==> config.mk <==
export PLATFORM = asap7
export DESIGN_NAME = frame_buf_multi
export DESIGN_NICKNAME = d
export VERILOG_FILES = /design/src/rtl/frame_buf_pkg.sv /design/src/rtl/frame_buf_ram.sv /design/src/rtl/frame_buf_multi.sv
export SDC_FILE = /design/constraint.sdc
export NUM_CORES = 1
export LEC_CHECK = 0
export ABC_AREA = 1
export BUFFER_PORTS_ARGS = -buffer_cell BUFx2_ASAP7_75t_R
export CAP_MARGIN = 20
export CORE_MARGIN = 3
export CORE_UTILIZATION = 55
export CORNER = TC
export DETAILED_ROUTE_END_ITERATION = 8
export PLACE_DENSITY = 0.79
export SLEW_MARGIN = 10
export SYNTH_ARGS = -nofsm -noshare
export SYNTH_HDL_FRONTEND = slang
export SYNTH_HIERARCHICAL = 1
export SYNTH_MINIMUM_KEEP_SIZE = 0
export SYNTH_SLANG_ARGS = --single-unit
export TNS_END_PERCENT = 1
==> constraint.sdc <==
# times in ps, capacitances in fF
create_clock -name clk -period 450 [get_ports clk]
set_clock_uncertainty 15 [all_clocks]
set_input_delay 45 -clock clk [delete_from_list [all_inputs] [get_ports clk]]
set_output_delay 45 -clock clk [all_outputs]
set_load 5 [all_outputs]
==> src/rtl/frame_buf_pkg.sv <==
// Shared types and helpers for the multi-buffer frame store.
package frame_buf_pkg;

  typedef enum logic {
    WR_IDLE,
    WR_FILL
  } wr_state_t;

  typedef enum logic {
    RD_IDLE,
    RD_DRAIN
  } rd_state_t;

  // RAM address is the buffer index in the upper bits and the word pointer below it.
  function automatic logic [31:0] mem_addr(input logic [31:0] idx,
                                           input logic [31:0] ptr,
                                           input int          ptr_w);
    return (idx << ptr_w) | ptr;
  endfunction

endpackage

==> src/rtl/frame_buf_ram.sv <==
// Simple dual-port synchronous RAM: one write port, one registered read port.
// The array itself is never reset; only the read register is.
module frame_buf_ram #(
  parameter int DATA_WIDTH = 32,
  parameter int ADDR_WIDTH = 4,
  parameter int DEPTH      = 16
) (
  input  logic                  clk,
  input  logic                  reset,
  input  logic                  we,
  input  logic [ADDR_WIDTH-1:0] waddr,
  input  logic [DATA_WIDTH-1:0] wdata,
  input  logic                  re,
  input  logic [ADDR_WIDTH-1:0] raddr,
  output logic [DATA_WIDTH-1:0] rdata
);

  logic [DATA_WIDTH-1:0] mem [DEPTH];

  // Write port.
  always_ff @(posedge clk) begin
    if (we) begin
      mem[waddr] <= wdata;
    end
  end

  // Registered read port; output returns to zero on reset.
  always_ff @(posedge clk) begin
    if (reset) begin
      rdata <= '0;
    end else if (re) begin
      rdata <= mem[raddr];
    end
  end

endmodule

==> src/rtl/frame_buf_multi.sv <==
// Multi-buffer frame store: writer fills whole frames into a ring of NUM_BUFS
// buffers, reader drains only committed frames in order. Flow control comes
// solely from the committed-frame count; the per-side FSMs are debug state.
//
//   state     | meaning
//   ----------+-----------------------------------------------
//   WR_IDLE   | writer at word 0 of its current buffer
//   WR_FILL   | writer has accepted part of a frame
//   RD_IDLE   | reader at word 0 of its current buffer
//   RD_DRAIN  | reader has consumed part of a committed frame
module frame_buf_multi
  import frame_buf_pkg::*;
#(
  parameter int DATA_WIDTH       = 32,
  parameter int FRAME_ADDR_WIDTH = 3,
  // Derived; do not override.
  parameter int FRAME_LEN        = 1 << FRAME_ADDR_WIDTH,
  parameter int NUM_BUFS         = 2,
  // Derived; do not override.
  parameter int BUF_IDX_WIDTH    = (NUM_BUFS > 1) ? $clog2(NUM_BUFS) : 1,
  parameter int CNT_WIDTH        = $clog2(NUM_BUFS + 1)
) (
  input  logic                  clk,
  input  logic                  reset,
  input  logic                  wr_en,
  input  logic [DATA_WIDTH-1:0] wr_data,
  output logic                  wr_rdy,
  output logic                  wr_frame_done,
  output logic                  overflow,
  input  logic                  rd_en,
  output logic                  rd_rdy,
  output logic [DATA_WIDTH-1:0] rd_data,
  output logic                  rd_data_valid,
  output logic                  rd_frame_done,
  output logic [CNT_WIDTH-1:0]  frames_ready
);

  localparam int ADDR_WIDTH = BUF_IDX_WIDTH + FRAME_ADDR_WIDTH;
  localparam int DEPTH      = NUM_BUFS * FRAME_LEN;

  localparam logic [FRAME_ADDR_WIDTH-1:0] PTR_LAST = FRAME_ADDR_WIDTH'(FRAME_LEN - 1);
  localparam logic [BUF_IDX_WIDTH-1:0]    IDX_LAST = BUF_IDX_WIDTH'(NUM_BUFS - 1);
  localparam logic [CNT_WIDTH-1:0]        CNT_FULL = CNT_WIDTH'(NUM_BUFS);

  logic [FRAME_ADDR_WIDTH-1:0] wr_ptr, rd_ptr;
  logic [BUF_IDX_WIDTH-1:0]    w_idx, r_idx;
  logic [CNT_WIDTH-1:0]        count;
  logic [ADDR_WIDTH-1:0]       wr_addr, rd_addr;

  logic wr_acc, rd_acc, commit, free;

  wr_state_t wr_state, wr_state_nxt;
  rd_state_t rd_state, rd_state_nxt;

  assign wr_rdy       = (count != CNT_FULL);
  assign rd_rdy       = (count != '0);
  assign frames_ready = count;

  assign wr_acc = wr_en && wr_rdy;
  assign rd_acc = rd_en && rd_rdy;
  assign commit = wr_acc && (wr_ptr == PTR_LAST);
  assign free   = rd_acc && (rd_ptr == PTR_LAST);

  assign wr_addr = ADDR_WIDTH'(mem_addr(32'(w_idx), 32'(wr_ptr), FRAME_ADDR_WIDTH));
  assign rd_addr = ADDR_WIDTH'(mem_addr(32'(r_idx), 32'(rd_ptr), FRAME_ADDR_WIDTH));

  // Write side: word pointer and ring index; index wraps by compare so NUM_BUFS need not be 2^n.
  always_ff @(posedge clk) begin
    if (reset) begin
      wr_ptr <= '0;
      w_idx  <= '0;
    end else if (wr_acc) begin
      if (wr_ptr == PTR_LAST) begin
        wr_ptr <= '0;
        w_idx  <= (w_idx == IDX_LAST) ? '0 : w_idx + BUF_IDX_WIDTH'(1);
      end else begin
        wr_ptr <= wr_ptr + FRAME_ADDR_WIDTH'(1);
      end
    end
  end

  // Read side: word pointer and ring index, same wrap rule as the writer.
  always_ff @(posedge clk) begin
    if (reset) begin
      rd_ptr <= '0;
      r_idx  <= '0;
    end else if (rd_acc) begin
      if (rd_ptr == PTR_LAST) begin
        rd_ptr <= '0;
        r_idx  <= (r_idx == IDX_LAST) ? '0 : r_idx + BUF_IDX_WIDTH'(1);
      end else begin
        rd_ptr <= rd_ptr + FRAME_ADDR_WIDTH'(1);
      end
    end
  end

  // Committed-frame count; simultaneous commit and free cancel out.
  always_ff @(posedge clk) begin
    if (reset) begin
      count <= '0;
    end else begin
      case ({commit, free})
        2'b10:   count <= count + CNT_WIDTH'(1);
        2'b01:   count <= count - CNT_WIDTH'(1);
        default: count <= count;
      endcase
    end
  end

  // Registered status pulses, each one cycle after the event that caused it.
  always_ff @(posedge clk) begin
    if (reset) begin
      wr_frame_done <= 1'b0;
      overflow      <= 1'b0;
      rd_data_valid <= 1'b0;
      rd_frame_done <= 1'b0;
    end else begin
      wr_frame_done <= commit;
      overflow      <= wr_en && !wr_rdy;
      rd_data_valid <= rd_acc;
      rd_frame_done <= free;
    end
  end

  // Debug FSM state registers.
  always_ff @(posedge clk) begin
    if (reset) begin
      wr_state <= WR_IDLE;
      rd_state <= RD_IDLE;
    end else begin
      wr_state <= wr_state_nxt;
      rd_state <= rd_state_nxt;
    end
  end

  // Debug FSM next-state: partial frame in progress vs. at frame boundary.
  always_comb begin
    wr_state_nxt = wr_state;
    rd_state_nxt = rd_state;
    case (wr_state)
      WR_IDLE: if (wr_acc && !commit) wr_state_nxt = WR_FILL;
      WR_FILL: if (commit)            wr_state_nxt = WR_IDLE;
      default:                        wr_state_nxt = WR_IDLE;
    endcase
    case (rd_state)
      RD_IDLE:  if (rd_acc && !free) rd_state_nxt = RD_DRAIN;
      RD_DRAIN: if (free)            rd_state_nxt = RD_IDLE;
      default:                       rd_state_nxt = RD_IDLE;
    endcase
  end

  frame_buf_ram #(
    .DATA_WIDTH (DATA_WIDTH),
    .ADDR_WIDTH (ADDR_WIDTH),
    .DEPTH      (DEPTH)
  ) u_ram (
    .clk   (clk),
    .reset (reset),
    .we    (wr_acc),
    .waddr (wr_addr),
    .wdata (wr_data),
    .re    (rd_acc),
    .raddr (rd_addr),
    .rdata (rd_data)
  );

endmodule
==> impl_metrics.ini, run 1 <==
[sta]
tightest_slew_ps = 291
final_hold_viol_count = 0
fin_tns_setup_ps = 0
maxSlewViolCount = 0
max_slew_margin = 0.0908
fin_ws_ps = 36.7
period_share = 0.918
setup_viol = 0
fmax_mhz = 2420
fin_crit_ps = 413
rsz0062_at_grt = false

[layout]
nNetsFinal = 3095
drive_above_1_share = 0.120
synthToLayoutAreaGrowth_pct = 3.23
fill_cells = 3400
diodes = 0
fin_area_sq_um = 409
final_util = 0.577

[cts]
clock_latency_ps = 104
cts_max_path_buffers = 3
numCtsBuffers = 30
htreeDepth = 1
cts.sinks = 558
cts_tree = done
cts.repair.resized = 0
clk_pin_slew_ps = 19
root_buffer = BUFx8

[power_and_ir_drop]
ir_drop_mv = 5.41
p_per_area_nw_per_um2 = 8390
p_leak_uw = 0.380
p_total_uw = 3430

[global_route]
grt_pass1_vias = 23395
grt_pass1_wl_um = 12200
grt_max_degree = 111
overflow = 0
grt_usage = 0.0850

[critical_path]
critPathKind = reg2reg
crit_fanout = 88
crit_arrival_ps = 481
required_ps = 518
r2r_slack_ps = 37
crit_path_end_kind = register
startpoint_type = register

[outcome]
outcome = finished, final reports clean

[synthesis]
synth_cell_types = 30
synth_cells = 3087
synth-seq-area-share = 0.411
synth_area_leaders = DFFHQNx1 (41%), NOR2x1 (13%), AO21x1 (13%), AOI21x1 (9.8%), OAI21x1 (4.7%)
netlist_area_sq_um = 396
ys_ff_latch = 558
synth_top_area_cell = DFFHQNx1
syn_avg_cell_area_sq_um = 0.128
netlist.area_leader.share = 0.411
syn_nets = 3123
yosysWarnings = 33

[placement]
post-dp-hpwl_um = 4660
place_area_sq_um = 390
portBuffers = 75
gp_congestion = 0.555
place_worst_setup_slack_ps = 88.8

[die]
die_x_um = 32.8
ioPinCount = 76
core_sq_um = 709
die_area_sq_um = 1080
die_h_um = 32.8
initial_utilization = 0.559
core.rowCount = 98

[routing]
viasPerCell = 7.59
wl_um = 7850
first_iter_violations = 512
wl_per_cell_um = 2.36
firstDrtPassIters = 4
ant_nets = 0
vias = 25253
drcViolationCount = 0

[job]
max_cap_viol_count = 0

[worst_hold_path]
hold_class = in2reg
==> cells in the final DEF, fill, tap and decap left out, drive strengths merged, types with 64 or more instances in the layout <==
cell type,instances
AOI211,64
AO21,568
NOR2,587
DFFHQN,558
OR2,64
INV,291
NAND2,128
AOI21,334
BUF,252
OAI21,159
==> where the power goes <==
part           internal (uW)  total [uW]  switching, uW
Clock                    621        1140            518
Combinational            238         451            212
Sequential              1720        1840            119
Total                   2580        3430            850
==> metrics by stage <==
stage                     hold WS, ps  instances
after floorplan                  32.6       3087
after global placement           45.8       3196
after detailed placement         45.7       3196
after CTS                       0.267       3323
after global routing            0.588       3326
final                            4.33       3326
==> repair_timing <==
item                      in CTS  in global routing
hold buffers                  74                  3
setup buffers                  0                  0
hold endpoints to repair     522                  5
==> cell families (layout without fill, tap and decap cells) <==
family                    count (synthesis)  after routing  share of synthesized area
AOI/OAI and AO/OA                      1134           1134                      0.301
xor gates and xnor gates                  3              3                    0.00125
buffers and inverters                   551            544                      0.100
DFF                                     558            558                      0.411
and+or+nand+nor                         841            841                      0.187
==> cell usage after synthesis <==
| cell type | count |
|---|---|
| OAI21x1 | 159 |
| OA211x2 | 2 |
| BUFx2 | 127 |
| NOR3x1 | 3 |
| AO21x1 | 568 |
| INVx1 | 281 |
| INVx4 | 1 |
| AND3x1 | 27 |
| INVx8 | 1 |
| BUFx5 | 6 |
| OA21x2 | 7 |
| AND2x2 | 22 |
| AND4x2 | 1 |
| DFFHQNx1 | 558 |
| NOR2x1 | 587 |
| OR2x2 | 64 |
| BUFx3 | 29 |
| AOI211x1 | 64 |
| NAND2x2 | 2 |
| INVx2 | 4 |
| BUFx12f | 3 |
| BUFx6f | 73 |
| BUFx4f | 20 |
| NAND2x1 | 126 |
| NAND3x1 | 2 |
| XOR2x1 | 1 |
| BUFx4 | 6 |
| OR3x1 | 7 |
| AOI21x1 | 334 |
| XOR2x2 | 2 |
==> per-layer routing <==
| metal | vias to the layer above | global-route usage | wire, um | share of wire |
|---|---|---|---|---|
| M3 | 1370 | 0.176 | 3840 | 0.49 |
| M1 | 9912 | - | - | - |
| M5 | 0 | 0.0105 | 148 | 0.019 |
| M7 | - | 0 | 0 | 0 |
| M6 | 0 | 0 | 0 | 0 |
| M2 | 13856 | 0.209 | 3050 | 0.39 |
| M4 | 115 | 0.0149 | 807 | 0.10 |
==> registers in the layout, indices dropped and copies added, names as in the netlist <==
register       cells
wr_frame_done      1
rd_frame_done      1
frames_ready       2
rd_data_valid      1
r_idx              1
wr_ptr             3
rd_ptr             3
w_idx              1
u_ram/mem        512
overflow           1
u_ram/rdata       32
==> worst max-delay path, cell delays in order (launching register included) <==
cell      delay, ps
DFFHQNx1         79
INVx4            30
BUFx10           40
OR2x2            63
NAND2x1          17
NAND2x1          13
AOI21x1          14
AOI21x1          16
AOI21x1          15
==> path summary, 6_finish.rpt <==
| path | from | end | depth (start not counted) |
|---|---|---|---|
| hold reg to reg | w_idx | w_idx | 1 |
| setup reg to reg | rd_ptr[0] | u_ram/rdata[3] | 8 |
| hold / removal | wr_data[19] | u_ram/mem[3][19] | 4 |
| setup / recovery | rd_ptr[0] | u_ram/rdata[3] | 8 |
==> layout make-up <==
| cell class | count | area, sq um | area share |
|---|---|---|---|
| clock inverter | 5 | 0.758 | 0.00185 |
| tap | 246 | 7.17 | 0.0175 |
| clock buffer | 48 | 13.1 | 0.0320 |
| sequential | 558 | 163 | 0.398 |
| timing repair buffer | 204 | 18.4 | 0.0449 |
| inverter | 287 | 13.0 | 0.0318 |
| multi-input combinational | 1978 | 194 | 0.474 |
No activity file was read; power rests on OpenSTA's default activity.
==> run 2, diff against run 1 <==
- GPL_TIMING_DRIVEN: unset -> 0
- SYNTH_HIERARCHICAL: 1 -> unset
- SYNTH_MINIMUM_KEEP_SIZE: 0 -> unset
==> run 2 against run 1 <==
Net effect: cell count is 6.7% higher; setup slack better by 32 ps; critical path depth stayed put; sequential cell count stayed put.
==> impl_metrics.ini, run 2 <==
[sta]
final_hold_viol_count = 0
fin_tns_setup_ps = 0
rsz0062_at_grt = false
setup_viol = 0
maxSlewViolCount = 0
fmax_mhz = 2620
tightest_slew_ps = 141
fin_ws_ps = 68.5
period_share = 0.848
max_slew_margin = 0.558
fin_crit_ps = 382

[critical_path]
crit_chain = BUFx2, INVx1, BUFx3, BUFx3, OAI21x1, AOI21x1, NOR2x1, AOI21x1
slowest_stage = INVx1
crit_path_end_kind = register
crit_arrival_ps = 452
crit_fanout = 10
critPathKind = reg2reg
startpoint_type = register
cpPeakStageDelay_ps = 67
required_ps = 521

[global_route]
overflow = 0
grt_usage = 0.126
grt_max_degree = 25
grt_pass1_wl_um = 16500
grt_pass1_vias = 25608

[layout]
most-common-layout-cells = OAI21x1 (618), NAND2x1 (559), DFFHQNx1 (558)
fin_area_sq_um = 433
fill_cells = 3597
synthToLayoutAreaGrowth_pct = 7.88
diodes = 0
nNetsFinal = 3313
layout_commonest_cell = OAI21x1
drive_above_1_share = 0.186
final_util = 0.601
largest_reg_flops = 512
multi_input_area_sq_um = 201
reg_top3 = u_ram.mem x512, u_ram.rdata x32
regMostFlops = u_ram.mem
regArea_sq_um = 163

[cts]
cts_max_path_buffers = 3
postCtsSetupBuffers = 0
numCtsBuffers = 30
ctsHoldBuffers = 117
root_buffer = BUFx8
cts.sinks = 558
cts_tree = done
htreeDepth = 1
cts.repair.resized = 0
clock_latency_ps = 109
clk_pin_slew_ps = 20

[routing]
m2_length_um = 3840
drcViolationCount = 0
wl_um = 11800
viasPerCell = 8.20
wl_m4_um = 1970
wl_m3_um = 5630
firstDrtPassIters = 5
ant_nets = 0
first_iter_violations = 389
wl_per_cell_um = 3.32
vias = 29084

[power_and_ir_drop]
ir_drop_mv = 4.71
p_leak_uw = 0.437
p_sw_frac = 0.265
seq_power_share = 0.558
power_frac_clock = 0.326
combinationalPowerShare = 0.116
p_total_uw = 3380
p_per_area_nw_per_um2 = 7810
p_int_uw = 2480
switchingPower_uw = 896

[die]
die_x_um = 33.0
core_sq_um = 720
core.rowCount = 99
ioPinCount = 76
die_area_sq_um = 1090
initial_utilization = 0.557
die_h_um = 33.0

[placement]
place_area_sq_um = 411
place_worst_setup_slack_ps = 83.6
post-dp-hpwl_um = 8340
gp_congestion = 0.630
portBuffers = 42

[synthesis]
yosysWarnings = 1
synth_cell_types = 27
post_synth_and_or_nand_nor_area_fraction = 0.186
synth_compound_area_frac = 0.313
synth-seq-area-share = 0.406
ys_top_cells_by_count = OAI21x1 (618), NAND2x1 (559), DFFHQNx1 (558)
synth_xor_area_frac = 0.000800
syn_avg_cell_area_sq_um = 0.130
netlist_area_sq_um = 401
ys_ff_latch = 558
synthArstFlopShare = 0
syn_nets = 3122
synth_top_area_cell = DFFHQNx1
synthAdderAreaFrac = 0
synth_comb_area_leader = compound AO/OA/AOI/OAI gates
netlist.area_leader.share = 0.406
synth_flop_cell = DFFHQNx1
synth_cells = 3086
synth_area_leaders = DFFHQNx1 (41%), OAI21x1 (18%), NAND2x1 (12%), AOI21x1 (8.6%), INVx1 (3.5%)
yosysMostFrequentCell = OAI21x1

[job]
max_cap_viol_count = 0

[worst_hold_path]
hold_class = in2reg

[outcome]
outcome = finished, final reports clean
-- run 2: cell count changes after synthesis, moves of 37 or more --
cell,before,now
AO21x1,568,107
NAND2x1,126,559
NOR2x1,587,107
BUFx6f,73,12
AOI21x1,334,297
OAI21x1,159,618
BUFx2,127,174
INVx1,281,324
AOI22x1,0,42
AOI211x1,64,0
-- run 2: layout make-up --
type                            instances  share of cell area
Inverter                              327              0.0332
Timing Repair Buffer                  159              0.0268
Multi-Input combinational cell       1923               0.464
Tap cell                              248              0.0167
Sequential cell                       558               0.376
Clock inverter                          7             0.00155
Clock buffer                           48              0.0280
Buffer                                278              0.0542
-- run 2: through the flow --
stage | hold slack, ps | cells
2_1_floorplan | 34.0 | 3086
3_5_place_dp | 35.7 | 3376
5_1_grt | 1.53 | 3548
6_report | 4.78 | 3548
4_1_cts | 0.0346 | 3548
3_3_place_gp | 35.1 | 3376
-- run 2: routing by layer --
metal,vias up,GRT usage
M4,283,0.0538
M7,-,0
M3,2444,0.256
M1,10271,-
M6,2,0
M2,16072,0.280
M5,12,0.0236
-- run 2: power groups by stage --
stage	logic [uW]	clock network [uW]	registers, uW
6_report	392	1100	1890
3_5_place_dp	373	0	1940
4_1_cts	389	1090	1890
3_3_place_gp	365	0	1930
5_1_grt	410	1130	1890
2_1_floorplan	332	0	1920
-- run 2: final timing paths --
kind / from / endpoint / slack, ps / cells past startpoint
worst max register to register: rd_ptr[2] / u_ram.rdata[11] / 68 / 8
worst max-delay path: rd_ptr[2] / u_ram.rdata[11] / 68 / 8
worst min register to register: u_ram.mem[5][5] / u_ram.mem[5][5] / 35 / 1
worst min-delay path: wr_data[5] / u_ram.mem[12][5] / 5 / 5
-- run 2: critical path: cells and delay by family, from the launching register on --
family / cells / cell delay, ps
flip-flops: 1 / 50
AND/OR/NAND/NOR: 1 / 24
AO/OA/AOI/OAI: 3 / 57
buffers and inverters: 4 / 210
-- run 2: logic make-up (layout without fill, tap and decap cells) --
group           Yosys count  in the layout
simple gates            824            824
xor+xnor                  2              2
buf+inv                 605            819
flops                   558            558
compound gates         1097           1097
